<file path="src/rtl/loader_package.sv">
// Shared types and sizing for the boot-time ROM loader.
// Word width is fixed at four bytes; the ROM depth follows ADDR_W.
package loader_package;

    localparam int ADDR_W    = 5;
    localparam int WORD_W    = 32;
    localparam int MAX_WORDS = 2**ADDR_W;

    typedef enum logic [2:0] {
        IDLE,
        HEADER,
        DATA,
        WRITE,
        CHECK,
        DONE,
        ERR
    } LOAD_STATE;

endpackage

</file>
<file path="src/rtl/rom_loader_word_assembler.sv">
// Packs bytes MSB-first into 32-bit words for the ROM loader.
// Only three bytes are stored; the fourth is merged on the FULL cycle.
module word_assembler (
    input  logic        CLOCK,
    input  logic        RESET,
    input  logic        SHIFT,
    input  logic        CLR,
    input  logic [7:0]  BYTE_IN,
    output logic [31:0] WORD_OUT,
    output logic        FULL
);

    logic [23:0] head;
    logic [1:0]  count;

    assign WORD_OUT = {head, BYTE_IN};
    assign FULL     = SHIFT && (count == 2'd3);

    // Shift accepted bytes in and count them modulo four.
    always_ff @(posedge CLOCK or negedge RESET) begin
        if (!RESET) begin
            head  <= '0;
            count <= '0;
        end else if (CLR) begin
            head  <= '0;
            count <= '0;
        end else if (SHIFT) begin
            head  <= {head[15:0], BYTE_IN};
            count <= count + 2'd1;
        end
    end

endmodule

</file>
<file path="src/rtl/rom_loader.sv">
// Boot loader: byte stream in, ROM word writes out, CPU reset release.
// CPU stays in reset until a full image passes its checksum.
module rom_loader
    import loader_package::*;
(
    input  logic              CLOCK,
    input  logic              RESET,
    input  logic              START,
    input  logic [7:0]        RX_DATA,
    input  logic              RX_VALID,
    output logic              RX_READY,
    output logic              WR_EN,
    output logic [ADDR_W-1:0] WR_ADDR,
    output logic [WORD_W-1:0] WR_DATA,
    output logic              CPU_RST_N,
    output logic              DONE,
    output logic              ERROR
);

    LOAD_STATE         state;
    logic [ADDR_W-1:0] last_addr;
    logic [7:0]        checksum;
    logic              accept;
    logic              begin_load;
    logic              asm_shift;
    logic              asm_full;
    logic [31:0]       asm_word;

    assign accept     = RX_VALID && RX_READY;
    assign asm_shift  = accept && (state == DATA);
    assign begin_load = START && ((state == IDLE) ||
                                  (state == loader_package::DONE) ||
                                  (state == ERR));

    word_assembler u_asm (
        .CLOCK    (CLOCK),
        .RESET    (RESET),
        .SHIFT    (asm_shift),
        .CLR      (begin_load),
        .BYTE_IN  (RX_DATA),
        .WORD_OUT (asm_word),
        .FULL     (asm_full)
    );

    // Load sequencer with registered handshake, write and status outputs.
    always_ff @(posedge CLOCK or negedge RESET) begin
        if (!RESET) begin
            state     <= IDLE;
            RX_READY  <= 1'b0;
            WR_EN     <= 1'b0;
            WR_ADDR   <= '0;
            WR_DATA   <= '0;
            CPU_RST_N <= 1'b0;
            DONE      <= 1'b0;
            ERROR     <= 1'b0;
            last_addr <= '0;
            checksum  <= '0;
        end else begin
            WR_EN <= 1'b0;
            unique case (state)
                IDLE, loader_package::DONE, ERR: begin
                    if (START) begin
                        state     <= HEADER;
                        RX_READY  <= 1'b1;
                        DONE      <= 1'b0;
                        ERROR     <= 1'b0;
                        CPU_RST_N <= 1'b0;
                        WR_ADDR   <= '0;
                        checksum  <= '0;
                    end
                end
                HEADER: begin
                    if (accept) begin
                        if (RX_DATA == 8'd0 ||
                            int'(RX_DATA) > MAX_WORDS) begin
                            state    <= ERR;
                            RX_READY <= 1'b0;
                            ERROR    <= 1'b1;
                        end else begin
                            state     <= DATA;
                            last_addr <= ADDR_W'(RX_DATA - 8'd1);
                        end
                    end
                end
                DATA: begin
                    if (accept) begin
                        checksum <= checksum + RX_DATA;
                        if (asm_full) begin
                            state    <= WRITE;
                            RX_READY <= 1'b0;
                            WR_EN    <= 1'b1;
                            WR_DATA  <= WORD_W'(asm_word);
                        end
                    end
                end
                WRITE: begin
                    RX_READY <= 1'b1;
                    if (WR_ADDR == last_addr) begin
                        state <= CHECK;
                    end else begin
                        state   <= DATA;
                        WR_ADDR <= WR_ADDR + 1'b1;
                    end
                end
                CHECK: begin
                    if (accept) begin
                        RX_READY <= 1'b0;
                        if (RX_DATA == checksum) begin
                            state     <= loader_package::DONE;
                            DONE      <= 1'b1;
                            CPU_RST_N <= 1'b1;
                        end else begin
                            state <= ERR;
                            ERROR <= 1'b1;
                        end
                    end
                end
                default: begin
                    state    <= IDLE;
                    RX_READY <= 1'b0;
                end
            endcase
        end
    end

endmodule

</file>
<file path="config.mk">
export PLATFORM = asap7
export DESIGN_NAME = rom_loader
export DESIGN_NICKNAME = d
export VERILOG_FILES = /design/src/rtl/loader_package.sv /design/src/rtl/rom_loader_word_assembler.sv /design/src/rtl/rom_loader.sv
export SDC_FILE = /design/constraint.sdc
export NUM_CORES = 1
export LEC_CHECK = 0
export BUFFER_PORTS_ARGS = -buffer_cell BUFx3_ASAP7_75t_R
export CORE_MARGIN = 2
export CORE_UTILIZATION = 36
export CORNER = TC
export CTS_CLUSTER_SIZE = 16
export DETAILED_ROUTE_END_ITERATION = 16
export PLACE_DENSITY = 0.58
export SLEW_MARGIN = 20
export SYNTH_ARGS = -nofsm -noshare
export SYNTH_HDL_FRONTEND = slang
export SYNTH_SLANG_ARGS = --single-unit
</file>
<file path="constraint.sdc">
# times in ps, capacitances in fF
create_clock -name CLOCK -period 360 [get_ports CLOCK]
set_input_delay 18 -clock CLOCK [delete_from_list [all_inputs] [get_ports CLOCK]]
set_output_delay 18 -clock CLOCK [all_outputs]
set_load 1 [all_outputs]
</file>
<file path="asap7_excerpts/config.mk">
# From asap7/config.mk (excerpt)
# The design's config.mk overrides what is set with ?=.
export DONT_USE_CELLS          = *x1p*_ASAP7* *xp*_ASAP7*
export DONT_USE_CELLS          += SDF* ICG*
export PLACE_DENSITY ?= 0.60
export MIN_ROUTING_LAYER       ?= M2
export MIN_CLK_ROUTING_LAYER   ?= M4
export MAX_ROUTING_LAYER       ?= M7
</file>
<file path="asap7_excerpts/tech.lef">
# From asap7/lef/asap7_tech_1x_201209.lef (excerpt)
LAYER M2
  TYPE ROUTING ;
  DIRECTION HORIZONTAL ;
  WIDTH 0.018 ;
  PITCH 0.045 0.036 ;
END M2
LAYER M3
  TYPE ROUTING ;
  DIRECTION VERTICAL ;
  PITCH 0.036 ;
  WIDTH 0.018 ;
END M3
LAYER M4
  TYPE ROUTING ;
  DIRECTION HORIZONTAL ;
  PITCH 0.048 ;
  WIDTH 0.024 ;
END M4
LAYER M5
  TYPE ROUTING ;
  DIRECTION VERTICAL ;
  PITCH 0.048 ;
  WIDTH 0.024 ;
END M5
LAYER M6
  TYPE ROUTING ;
  DIRECTION HORIZONTAL ;
  PITCH 0.064 ;
  WIDTH 0.032 ;
END M6
LAYER M7
  TYPE ROUTING ;
  DIRECTION VERTICAL ;
  PITCH 0.064 ;
  WIDTH 0.032 ;
  TYPE ROUTING ;
  DIRECTION VERTICAL ;
END M7
# From asap7/lef/asap7sc7p5t_28_R_1x_220121a.lef (excerpt)
SITE asap7sc7p5t
  CLASS CORE ;
  SIZE 0.054 BY 0.270 ;
END asap7sc7p5t
</file>
<file path="asap7_excerpts/setRC.tcl">
# From asap7/setRC.tcl (excerpt)
# Resistance in kohm and capacitance in fF, per um of wire. Final timing uses extracted values instead.
set_layer_rc -layer M2 -resistance 4.62311E-02 -capacitance 1.84542E-01
set_layer_rc -layer M3 -resistance 3.63251E-02 -capacitance 1.53955E-01
set_layer_rc -layer M4 -resistance 2.03083E-02 -capacitance 1.89434E-01
set_layer_rc -layer M5 -resistance 1.93005E-02 -capacitance 1.71593E-01
set_layer_rc -layer M6 -resistance 1.18619E-02 -capacitance 1.76146E-01
set_layer_rc -layer M7 -resistance 1.25311E-02 -capacitance 1.47030E-01
set_wire_rc -signal -resistance 3.23151E-02 -capacitance 1.73323E-01
set_wire_rc -clock -resistance 5.13971E-02 -capacitance 1.44549E-01
</file>
<file path="asap7_excerpts/cells.lib">
/* Excerpt of the cell library that the flow read, with its values unchanged. It holds, for a
   selection of cell families, the type with the most instances after synthesis of the first run.
   Some cells of the worst setup path after synthesis of the first run are included. Delay tables
   are given for some arcs of that path. The other tables are samples, cut to their first index
   points. All files have the units and conditions of the first. Other cells, attributes and tables
   are omitted. */
/* asap7/lib/NLDM/asap7sc7p5t_INVBUF_RVT_TT_nldm_220122.lib.gz */
library (asap7sc7p5t_INVBUF_RVT_TT_nldm_211120) {
  delay_model : table_lookup;
  capacitive_load_unit (1,ff);
  leakage_power_unit : "1pW";
  time_unit : "1ps";
  voltage_unit : "1V";
  nom_temperature : 25;
  nom_voltage : 0.7;
  operating_conditions (PVT_0P7V_25C) {
    process : 1;
    temperature : 25;
    voltage : 0.7;
  }
  lu_table_template (delay_template_7x7_x1) {
    variable_1 : input_net_transition;
    variable_2 : total_output_net_capacitance;
  }
  cell (BUFx6f_ASAP7_75t_R) {
    area : 0.1458;
    pin (Y) {
      direction : output;
      function : "A";
      timing () {
        related_pin : "A";
        timing_sense : positive_unate;
        timing_type : combinational;
        cell_rise (delay_template_7x7_x1) {
          index_1 ("5, 10, 20, 40, 80, 160, 320");
          index_2 ("2.88, 5.76, 11.52, 23.04, 46.08, 92.16, 184.32");
          values ( \
            "14.6889, 17.1104, 21.3629, 29.3102, 44.8283, 75.684, 137.297", \
            "16.4199, 18.8364, 23.095, 31.0416, 46.5694, 77.4367, 139.047", \
            "19.7255, 22.1322, 26.3731, 34.3126, 49.7557, 80.5637, 142.182", \
            "24.7103, 27.1907, 31.4782, 39.4574, 54.9336, 85.8037, 147.427", \
            "31.5073, 34.1041, 38.4662, 46.4557, 61.9693, 92.7839, 154.335", \
            "40.4254, 43.3018, 47.886, 55.9021, 71.342, 102.21, 164.215", \
            "51.7087, 55.0676, 60.1395, 68.4044, 83.7605, 114.497, 176.085" \
          );
        }
      }
    }
    pin (A) {
      direction : input;
      capacitance : 1.20287;
      rise_capacitance : 1.20169;
      fall_capacitance : 1.20287;
    }
  }
  cell (INVx1_ASAP7_75t_R) {
    area : 0.04374;
    leakage_power () {
      value : 51.1588;
    }
    pin (Y) {
      direction : output;
      function : "!A";
    }
    pin (A) {
      direction : input;
      capacitance : 0.619928;
      rise_capacitance : 0.619928;
      fall_capacitance : 0.619647;
    }
  }
}
/* asap7/lib/NLDM/asap7sc7p5t_OA_RVT_TT_nldm_211120.lib.gz */
library (asap7sc7p5t_OA_RVT_TT_nldm_211120) {
  power_lut_template (power_template_7x7_x1) {
    variable_1 : input_transition_time;
    variable_2 : total_output_net_capacitance;
  }
  cell (OA21x2_ASAP7_75t_R) {
    area : 0.10206;
    leakage_power () {
      value : 177.822;
    }
    pin (Y) {
      direction : output;
      function : "(A1 * B) + (A2 * B)";
      internal_power () {
        related_pin : "B";
        when : "(!A1 * A2)";
        rise_power (power_template_7x7_x1) {
          index_1 ("5, 10, 20");
          index_2 ("1.44, 2.88");
          values ( \
            "0.171632, 0.179926", \
            "0.167973, 0.176017", \
            "0.163838, 0.167562" \
          );
        }
      }
    }
    pin (A1) {
      direction : input;
      capacitance : 0.554684;
      rise_capacitance : 0.547145;
      fall_capacitance : 0.554684;
    }
    pin (A2) {
      direction : input;
      capacitance : 0.584891;
      rise_capacitance : 0.583924;
      fall_capacitance : 0.584891;
    }
    pin (B) {
      direction : input;
      capacitance : 0.572654;
      rise_capacitance : 0.572654;
      fall_capacitance : 0.565111;
    }
  }
}
/* asap7/lib/NLDM/asap7sc7p5t_SEQ_RVT_TT_nldm_220123.lib */
library (asap7sc7p5t_SEQ_RVT_TT_nldm_220123) {
  power_lut_template (passive_power_template_7x1) {
    variable_1 : input_transition_time;
  }
  cell (DFFASRHQNx1_ASAP7_75t_R) {
    area : 0.37908;
    leakage_power () {
      value : 288.555;
    }
    pin (QN) {
      direction : output;
      function : "IQN";
    }
    pin (CLK) {
      direction : input;
      capacitance : 0.462899;
      rise_capacitance : 0.462899;
      fall_capacitance : 0.461096;
      internal_power () {
        when : "(!D * !RESETN * !SETN * !QN)";
        rise_power (passive_power_template_7x1) {
          index_1 ("5, 10, 20");
          values ( \
            "0.267014, 0.264108, 0.259228" \
          );
        }
      }
    }
    pin (D) {
      direction : input;
      capacitance : 0.561679;
      rise_capacitance : 0.561679;
      fall_capacitance : 0.558755;
    }
    pin (RESETN) {
      direction : input;
      capacitance : 0.73979;
      rise_capacitance : 0.73979;
      fall_capacitance : 0.737324;
    }
    pin (SETN) {
      direction : input;
      capacitance : 1.07945;
      rise_capacitance : 1.07724;
      fall_capacitance : 1.07945;
    }
    ff (IQN,IQNN) {
      clear : "!SETN";
      clocked_on : "CLK";
      next_state : "!D";
      preset : "!RESETN";
    }
  }
}
/* asap7/lib/NLDM/asap7sc7p5t_SIMPLE_RVT_TT_nldm_211120.lib.gz */
library (asap7sc7p5t_SIMPLE_RVT_TT_nldm_211120) {
  lu_table_template (delay_template_7x7_x1) {
    variable_1 : input_net_transition;
    variable_2 : total_output_net_capacitance;
  }
  cell (NAND2x1_ASAP7_75t_R) {
    area : 0.08748;
    leakage_power () {
      value : 91.2355;
    }
    pin (Y) {
      direction : output;
      function : "(!A) + (!B)";
    }
    pin (A) {
      direction : input;
      capacitance : 0.990183;
      rise_capacitance : 0.990183;
      fall_capacitance : 0.953971;
    }
    pin (B) {
      direction : input;
      capacitance : 0.990331;
      rise_capacitance : 0.988843;
      fall_capacitance : 0.990331;
    }
  }
  cell (OR3x1_ASAP7_75t_R) {
    area : 0.08748;
    leakage_power () {
      value : 98.7865;
    }
    pin (Y) {
      direction : output;
      function : "(A) + (B) + (C)";
      timing () {
        related_pin : "B";
        timing_sense : positive_unate;
        timing_type : combinational;
        cell_fall (delay_template_7x7_x1) {
          index_1 ("5, 10, 20, 40, 80, 160, 320");
          index_2 ("0.72, 1.44, 2.88, 5.76, 11.52, 23.04, 46.08");
          values ( \
            "27.4302, 31.0292, 36.947, 47.2419, 66.3424, 103.807, 178.462", \
            "28.5706, 32.1562, 38.094, 48.3869, 67.5059, 104.964, 179.622", \
            "30.9661, 34.5532, 40.4876, 50.7821, 69.9154, 107.366, 182.025", \
            "35.4464, 39.0772, 45.0603, 55.3883, 74.5117, 111.955, 186.613", \
            "42.1911, 46.0072, 52.2006, 62.8343, 82.1971, 119.682, 194.327", \
            "52.2049, 56.285, 62.7755, 73.5906, 93.0974, 131.046, 205.641", \
            "67.7803, 72.1708, 79.2073, 90.3937, 110.074, 147.822, 223.104" \
          );
        }
      }
    }
    pin (A) {
      direction : input;
      capacitance : 0.591509;
      rise_capacitance : 0.591509;
      fall_capacitance : 0.589412;
    }
    pin (B) {
      direction : input;
      capacitance : 0.553062;
      rise_capacitance : 0.541743;
      fall_capacitance : 0.553062;
    }
    pin (C) {
      direction : input;
      capacitance : 0.553348;
      rise_capacitance : 0.540973;
      fall_capacitance : 0.553348;
    }
  }
}
</file>
* Use of the excerpt's cells after synthesis of the first run *
cells by type
  cell              number  area of all instances (um2)
  DFFASRHQNx1       83      31.464
  INVx1             59      2.581
  OA21x2            34      3.470
  NAND2x1           34      2.974
  OR3x1             33      2.887
  BUFx6f            3       0.437
  other types (34)  202     22.395
  all cells         448     66.208

* Worst setup path after synthesis of the first run, arc by arc *
No wires, ideal clock.

launch
  kind = reg-to-reg
  launch clock arrival = 0.0 ps

arc by arc
  cell         arc        edges         input transition (ps)  load (fF)  arc delay (ps)  arrival at the output (ps)
  DFFASRHQNx1  CLK -> QN  rise -> fall  0.0                    5.43       77.4            77.4
  INVx4        A -> Y     fall -> rise  54.4                   7.07       24.8            102.2
  NAND2x2      A -> Y     rise -> fall  28.9                   1.09       11.0            113.2
  OR3x1        B -> Y     fall -> fall  11.0                   1.20       31.2            144.4
  BUFx6f       A -> Y     fall -> fall  15.5                   6.87       22.6            167.0
  OR3x1        C -> Y     fall -> fall  12.6                   1.20       32.0            199.0
  BUFx6f       A -> Y     fall -> fall  15.7                   7.48       23.1            222.1
  INVx5        A -> Y     fall -> rise  13.2                   4.98       10.7            232.7
  BUFx12f      A -> Y     rise -> rise  12.5                   7.75       18.7            251.4
  BUFx6f       A -> Y     rise -> rise  11.0                   5.84       19.2            270.6
  OA21x2       A2 -> Y    rise -> rise  12.9                   0.56       20.6            291.2

at the end point
  arrival = 291.2 ps
  data required time = 341.2 ps
  slack = 50.0 ps

==> impl_metrics.tcl, run 1 <==
set metrics [dict create \
    timing.rr.start "checksum[0]" \
    grt_pass1_vias 4160 \
    synth_fa_ha_area_share_pct 1.61 \
    crit_arrival_ps 374 \
    reg2reg_depth 10 \
    cts_resized 0 \
    synth-compound-area-share_pct 20.1 \
    multi_input_area_um2 29.1 \
    syn_inst 448 \
    start_util_pct 37.1 \
    layout_setup_ws_ps 35.1 \
    fin_setup_tns_ps 0 \
    top_usage_layer "M2" \
    first_iter_violations 124 \
    fin_cells 697 \
    grt_max_degree 84 \
    hpwlAfterDp_um 932 \
    routed_wl_um 1300 \
    period_share_pct 90.2 \
    gr-total-overflow 0 \
    use_m3_pct 10.3 \
    dp.cells 667 \
    max_clock_freq_ghz 3.08 \
    dr.pass1.iters 4 \
    tritoncts "built" \
    gp_congestion 0.568 \
    cts.reportedPaths.clkPinSlew_ps 27 \
    io_pins 54 \
    timing.max_cap.violations 0 \
    critPathSlowestCell "DFFASRHQNx1" \
    drt-m2-wl_um 544 \
    tightest_slew_ps 212 \
    route.m3.wl_um 633 \
    regToRegSetupSlack_ps 35 \
    cp_num_buf_inv 2 \
    path_cells "INVx1 -> AND2x2 -> FAx1 -> INVx1 -> MAJx2 -> AOI221x1 -> OR3x1 -> XNOR2x2 -> AND3x1 -> AO21x1" \
    gr-usage-m4_pct 1.64 \
    area_delta_synth_final_pct 18.9 \
    cpMostUsedCell "INVx1" \
    p_per_area_mw_per_mm2 15400 \
    vias_per_cell 6.47 \
    nFillCells 907 \
    drc 0 \
    cp.required_ps 409 \
    fin_crit_ps 325 \
    clkLatencyLatePin_ps 66 \
    antenna_left 0 \
    io_buffer_count 53 \
    finalPower_mw 1.21 \
    clockBufferDepth 2 \
    wl_m4_um 91 \
    nets 608 \
    ys_seq_elements 83 \
    synth.avg_cell_area_um2 0.148 \
    htreeDepth 3 \
    pre_cts_ws_ps 42.6 \
    maxSlewViolCount 0 \
    synth_xor_area_share_pct 4.89 \
    p_leak_nw 56.4 \
    cp-start-kind "flip-flop" \
    hold_path.class "primary input to async pin" \
    layout-drive-gt1-share_pct 32.4 \
    ys_warn_count 1 \
    crit_type "flip-flop to flip-flop" \
    cts_made_buffers 9 \
    rsz0062_at_grt "no" \
    grtUsagem2_pct 12.3 \
    synthDistinctLibCells 40 \
    synthSimpleGateAreaFrac_pct 17.4 \
    cts-root-buf "BUFx4" \
    placementRows 49 \
    ys_seq_area_share_pct 47.5 \
    critPathMaxFanout 4 \
    die_w_um 17.6 \
    vdd.ir_drop.worst_uv 4030 \
    setup_viol 0 \
    dieArea_um2 308 \
    clock-sinks 83 \
    hold_viol 0 \
    seq_area_um2 31.5 \
    regToRegEndpoint "checksum[6]" \
    relSlewSlack_pct 33.6 \
    cp_top_family "simple AND/OR/NAND/NOR gates" \
    wire_per_inst_um 1.87 \
    max_stage_delay_ps 75 \
    finClkSkew_ps 4.84 \
    status "finished clean" \
    synth_comb_area_leader "compound AO/OA/AOI/OAI gates" \
    post-route-util_pct 44.1 \
    critPathCaptureType "flip-flop" \
    grt_pass1_wl_um 2110 \
    vias 4509 \
    insertedDiodeCount 0 \
    grt_usage_pct 5.29 \
    die-height_um 17.6 \
    fp.coreArea_um2 179 \
    syn-cell-area_um2 66.2 \
]
-- cell type report --
class,count,area share [%]
Timing Repair Buffer,77,8.52
Multi-Input combinational cell,275,37.0
Tie cell,83,4.61
Clock buffer,11,1.52
Tap cell,98,3.63
Sequential cell,83,40.0
Inverter,65,3.83
Clock inverter,5,0.944
-- flip-flops by register name, indices dropped and copies added (netlist names) --
signal and count:
checksum 8, DONE 1, state 3, WR_DATA 32, RX_READY 1, WR_EN 1, WR_ADDR 5, ERROR 1
u_asm.head 24, u_asm.count 2, last_addr 5
-- cells in the mapped netlist, drive strengths merged --
cell type	instances	share of area, %
AND2	19	2.5
AND3	17	2.2
AND4	1	0.15
AO21	29	4.0
AO22	3	0.59
AO221	2	0.44
AO31	2	0.70
AO32	3	0.53
AOI21	7	1.2
AOI221	1	0.31
BUF	24	3.9
DFFASRHQN	83	48
FA	2	0.62
INV	65	4.6
MAJ	5	0.99
NAND2	35	4.7
NOR2	12	1.6
NOR3	1	0.24
OA21	34	5.2
OA211	2	0.35
OA222	2	0.53
OAI21	31	5.5
OAI22	3	0.66
OR2	4	0.53
OR3	33	4.4
OR4	7	1.1
TIEHI	1	0.066
XNOR2	17	4.2
XOR2	3	0.73
-- cell usage in the layout, fill, tap and decap left out, drive strengths merged, types with 3 or more instances in the layout --
| master | n |
|---|---|
| AND2 | 19 |
| OAI21 | 31 |
| XOR2 | 3 |
| XNOR2 | 17 |
| OR4 | 7 |
| OR2 | 4 |
| AOI21 | 7 |
| AO21 | 29 |
| DFFASRHQN | 83 |
| OR3 | 33 |
| AND3 | 17 |
| AO32 | 3 |
| NOR2 | 12 |
| INV | 69 |
| OA21 | 34 |
| TIEHI | 83 |
| NAND2 | 35 |
| OAI22 | 3 |
| MAJ | 5 |
| BUF | 88 |
| AO22 | 3 |
-- per-stage QoR --
stage | instance area (µm²) | hold WS (ps)
finish | 78.7 | 1.95
global route | 78.7 | 0.681
CTS | 78.7 | 0.365
detailed placement | 75.8 | 54.6
global placement | 75.8 | 54.4
floorplan | 69.8 | -3.16
-- how the worst max path moves through the flow --
stage / to / cells after the start / from / slack [ps]
5_1_grt: checksum[6] / 10 / checksum[0] / 26
2_1_floorplan: WR_DATA[15] / 10 / state[1] / 50
3_5_place_dp: checksum[6] / 10 / checksum[0] / 43
3_3_place_gp: checksum[6] / 10 / checksum[0] / 46
4_1_cts: u_asm.count[1] / 7 / state[1] / 37
6_report: checksum[6] / 10 / checksum[0] / 35
-- layer usage --
layer / vias to the layer above / share of wire (%)
M4: 34 / 7.0
M3: 230 / 49
M2: 2565 / 42
M6: 0 / 0
M7: - / 0
M5: 0 / 2.6
M1: 1680 / -
-- cells by family after synthesis --
| logic type | count (synthesis) |
|---|---|
| other | 1 |
| flip-flops | 83 |
| adder cells (fa/ha/maj) | 7 |
| buffers and inverters | 89 |
| XOR/XNOR | 20 |
| AND/OR/NAND/NOR | 129 |
| AO/OA/AOI/OAI | 119 |
-- power by group --
part	switching, mW	total, mW	internal [mW]
Clock	0.106	0.174	0.0686
Combinational	0.275	0.572	0.298
Sequential	0.0834	0.462	0.379
-- worst min-delay path: stages --
cell,delay (ps)
BUFx2,13
BUFx3,14
BUFx2,17
BUFx6f,37
-- what timing repair did --
action,in CTS,in global routing
hold buffers,13,1
setup buffers,0,0
endpoints found under the hold margin,108,1
(Power assumes the default switching activity.)
==> run 2, diff against run 1 <==
Settings changed: CORE_UTILIZATION 36 to 50, PLACE_DENSITY 0.58 to 0.74, SLEW_MARGIN 20 to not set.
Clock period 360 ps to 310 ps, I/O delays scaled along.
==> impl_metrics.tcl, run 2 (same netlist as run 1, synthesis figures left out) <==
set metrics [dict create \
    status "finished clean" \
    placementRows 42 \
    cts.reportedPaths.clkPinSlew_ps 25 \
    reg2reg_depth 10 \
    fin_area_um2 78.7 \
    hp-start "RX_VALID" \
    max_clock_freq_ghz 3.29 \
    tightest_slew_ps 228 \
    regToRegEndpoint "checksum[6]" \
    cp-start-kind "flip-flop" \
    hold_path_end "state[2]" \
    p_per_area_mw_per_mm2 17800 \
    fin_setup_tns_ps 0 \
    postCtsSetupBuffers 0 \
    gp_congestion 0.563 \
    fp.coreArea_um2 130 \
    area_delta_synth_final_pct 18.9 \
    vias_per_cell 6.44 \
    maxSlewViolCount 0 \
    start_util_pct 51.0 \
    detailed_place.area_um2 76.2 \
    dieArea_um2 240 \
    fin_crit_ps 304 \
    dp.cells 662 \
    grt_pass1_wl_um 2040 \
    fin_cells 691 \
    drt-m2-wl_um 470 \
    timing.rr.start "checksum[0]" \
    top_regs "WR_DATA: 32 flops, u_asm.head: 24 flops, checksum: 8 flops" \
    route.m3.wl_um 600 \
    dr.pass1.iters 3 \
    finalPower_mw 1.40 \
    layout-drive-gt1-share_pct 33.3 \
    regToRegSetupSlack_ps 6 \
    insertedDiodeCount 0 \
    tritoncts "built" \
    cts-root-buf "BUFx4" \
    gr-total-overflow 0 \
    clock-sinks 83 \
    critPathCaptureType "flip-flop" \
    vdd.ir_drop.worst_uv 4600 \
    htreeDepth 3 \
    io_pins 54 \
    top_register "WR_DATA" \
    hpwlAfterDp_um 917 \
    routed_wl_um 1230 \
    largest_reg_flops 32 \
    crit_type "flip-flop to flip-flop" \
    nets 617 \
    clkLatencyLatePin_ps 65 \
    grt_usage_pct 6.42 \
    io_buffer_count 53 \
    crit_arrival_ps 353 \
    wl_m4_um 121 \
    antenna_left 0 \
    grt_pass1_vias 4144 \
    rsz0062_at_grt "yes" \
    relSlewSlack_pct 28.6 \
    wire_per_inst_um 1.78 \
    timing.max_cap.violations 0 \
    holdPathStages 5 \
    p_leak_nw 57.5 \
    setup_viol 0 \
    hold_viol 0 \
    nFillCells 663 \
    vias 4447 \
    cp.required_ps 358 \
    cts_made_buffers 9 \
    first_iter_violations 150 \
    post-route-util_pct 60.6 \
    finClkSkew_ps 4.14 \
    die-height_um 15.5 \
    clockBufferDepth 2 \
    grt_max_degree 49 \
    hold_path.class "primary input to flip-flop" \
    critPathMaxFanout 2 \
    period_share_pct 98.1 \
    final_cell_mix "DFFASRHQNx1, TIEHIx1, BUFx3, INVx1" \
    die_w_um 15.5 \
    drc 0 \
]
run 2: cell count changes in the layout (fill, tap and decap cells not counted), sizes merged:
cell	before	now
INV	69	70
BUF	88	96
CKINVDC	1	0
run 2: metal layers:
layer / up-vias / track usage (%) / share of wire, %
M7: - / 0.165 / 0.32
M2: 2441 / 14.5 / 38
M6: 2 / 0 / 0
M3: 262 / 12.8 / 49
M1: 1694 / - / -
M4: 46 / 2.15 / 9.8
M5: 2 / 1.72 / 2.8
run 2: worst max-delay path, stage by stage (launching register included):
cell	delay, ps
DFFASRHQNx1	64
INVx1	17
AND2x2	24
FAx1	22
INVx1	14
MAJx2	27
AOI221x1	15
OR3x1	32
XNOR2x2	31
AND3x1	25
AO21x1	16
run 2: how the worst max path moves through the flow:
stage                            from          end  slack [ps]  cells after the start
after floorplan              state[1]  WR_DATA[15]       0.008                     10
after global placement    checksum[0]  checksum[6]          14                     10
after detailed placement  checksum[0]  checksum[6]           8                     10
after CTS                 checksum[0]  checksum[6]           4                     10
after global routing      checksum[0]  checksum[6]          -4                     10
final                     checksum[0]  checksum[6]           6                     10
run 2: power breakdown:
part | internal (mW) | switching (mW) | total (mW)
Sequential | 0.440 | 0.0884 | 0.528
Combinational | 0.358 | 0.330 | 0.688
Clock | 0.0718 | 0.113 | 0.184
run 2: timing repair:
item                                   CTS  global route
resized for setup                        0             0
endpoints found under the hold margin   72             0
hold buffers                            14             0
setup endpoints to repair                0             1
run 2: final cells by class:
class | instances | area (µm²) | share of cell area, %
flip-flops and latches | 83 | 31.5 | 40.0
tie cells | 83 | 3.63 | 4.61
clock buffers | 10 | 1.09 | 1.39
repair buffers | 86 | 7.49 | 9.52
multi-input cells | 275 | 29.1 | 37.0
clock inverters | 5 | 0.467 | 0.593
inverters | 65 | 3.02 | 3.83
well taps | 84 | 2.45 | 3.11
run 2: per-stage QoR:
stage                     hold slack, ps  setup WS [ps]
after floorplan                    -5.66        0.00808
after global placement              42.8           14.5
after detailed placement            45.1           8.07
after CTS                          0.395           3.82
after global routing               0.191          -4.21
final                               2.73           5.93
==> run 3, diff against run 2 <==
Settings changed: CTS_CLUSTER_DIAMETER set to 40, GPL_ROUTABILITY_DRIVEN set to 0.
Clock period 310 ps to 385 ps, I/O delays scaled along.
==> impl_metrics.tcl, run 3 (same netlist as run 1, synthesis figures left out) <==
set metrics [dict create \
    max_clock_freq_ghz 2.92 \
    vdd.ir_drop.worst_uv 3760 \
    largest_reg_flops 32 \
    regToRegSetupSlack_ps 42 \
    post-route-util_pct 59.5 \
    start_util_pct 51.0 \
    fp.coreArea_um2 130 \
    setup_viol 0 \
    crit_type "flip-flop to flip-flop" \
    p_seq_share_pct 38.8 \
    antenna_left 0 \
    wire_per_inst_um 1.76 \
    insertedDiodeCount 0 \
    cp_num_buf_inv 2 \
    relSlewSlack_pct 11.1 \
    critPathSlowestCell "DFFASRHQNx1" \
    io_pins 54 \
    tritoncts "built" \
    p_clk_share_pct 13.4 \
    placementRows 42 \
    tightest_slew_ps 285 \
    fin_area_um2 77.2 \
    fin_setup_tns_ps 0 \
    cpMostUsedCell "OR3x1" \
    grt_pass1_vias 4068 \
    final_cell_mix "DFFASRHQNx1, TIEHIx1, INVx1, BUFx3" \
    io_buffer_count 53 \
    cp.required_ps 434 \
    timing.max_cap.violations 0 \
    cts_made_buffers 9 \
    layout-drive-gt1-share_pct 31.4 \
    clock-sinks 83 \
    detailed_place.area_um2 74.9 \
    pre_cts_ws_ps 54.9 \
    cts-root-buf "BUFx4" \
    dp.cells 648 \
    hold_path.class "primary input to async pin" \
    layout_setup_ws_ps 42.2 \
    crit_arrival_ps 392 \
    p_leak_nw 54.9 \
    cts.reportedPaths.clkPinSlew_ps 26 \
    hpwlAfterDp_um 862 \
    fin_crit_ps 343 \
    period_share_pct 89.0 \
    finClkSkew_ps 4.50 \
    first_iter_violations 130 \
    die_w_um 15.5 \
    nets 600 \
    p_int_uw 690 \
    dr.pass1.iters 4 \
    grt_usage_pct 6.14 \
    regToRegEndpoint "WR_DATA[7]" \
    whs_ps -0.0392 \
    routed_wl_um 1190 \
    fin_cells 674 \
    die-height_um 15.5 \
    vias_per_cell 6.59 \
    cts_resized 0 \
    gr-total-overflow 0 \
    maxSlewViolCount 0 \
    p_per_area_mw_per_mm2 14400 \
    rsz0062_at_grt "no" \
    cp-start-kind "flip-flop" \
    timing.rr.start "state[1]" \
    top_regs "WR_DATA: 32 flops, u_asm.head: 24 flops, checksum: 8 flops" \
    status "finished with violations" \
    grt_max_degree 84 \
    vias 4442 \
    critPathCaptureType "flip-flop" \
    pwr-share-comb_pct 47.8 \
    finalPower_mw 1.11 \
    cp_top_family "simple AND/OR/NAND/NOR gates" \
    grt_pass1_wl_um 1970 \
    hold_viol 1 \
    area_delta_synth_final_pct 16.6 \
    top_register "WR_DATA" \
    drc 0 \
    clockBufferDepth 2 \
    max_stage_delay_ps 88 \
    clkLatencyLatePin_ps 64 \
    switching_share_pct 38.1 \
    critPathMaxFanout 58 \
    p_sw_uw 424 \
    dieArea_um2 240 \
    violations "hold timing" \
    path_cells "INVx4 -> NAND2x2 -> OR3x1 -> OR3x1 -> INVx5 -> AND2x2 -> AO21x2" \
    htreeDepth 3 \
    reg2reg_depth 7 \
]
## run 3: worst max path at each step
stage,to,depth (start not counted),from
after floorplan,WR_DATA[15],10,state[1]
after CTS,WR_DATA[7],7,state[1]
after detailed placement,WR_DATA[7],7,state[1]
after global routing,WR_DATA[7],7,state[1]
final,WR_DATA[7],7,state[1]
after global placement,WR_DATA[7],7,state[1]
## run 3: worst reg2reg max path, stage by stage (launching register included)
cell	delay, ps
DFFASRHQNx1	88
INVx4	27
NAND2x2	12
OR3x1	34
OR3x1	43
INVx5	42
AND2x2	66
AO21x2	16
## run 3: final cells by class
class / count / area [µm²]
fillers: 681 / 52.6
flip-flops and latches: 83 / 31.5
multi-input cells: 275 / 29.1
repair buffers: 69 / 5.99
tie cells: 83 / 3.63
inverters: 65 / 3.02
well taps: 84 / 2.45
clock buffers: 10 / 1.09
clock inverters: 5 / 0.467
## run 3: power groups by stage
stage	Clock (mW)	Combinational [mW]	Sequential [mW]
detailed placement	0	0.533	0.440
CTS	0.151	0.537	0.433
floorplan	0	0.425	0.427
global route	0.159	0.562	0.439
global placement	0	0.526	0.438
finish	0.149	0.533	0.432
## run 3: per-layer routing
layer | global-route usage (%) | wire length [µm] | vias to the layer above
M1 | - | - | 1662
M2 | 14.1 | 466 | 2500
M3 | 12.3 | 588 | 242
M4 | 1.68 | 103 | 38
M5 | 1.74 | 27 | 0
M6 | 0 | 0 | 0
M7 | 0 | 0 | -
## run 3: repair_timing
action,4_1_cts,5_1_grt
setup buffers,0,0
hold buffers,10,1
hold endpoints to repair,20,4
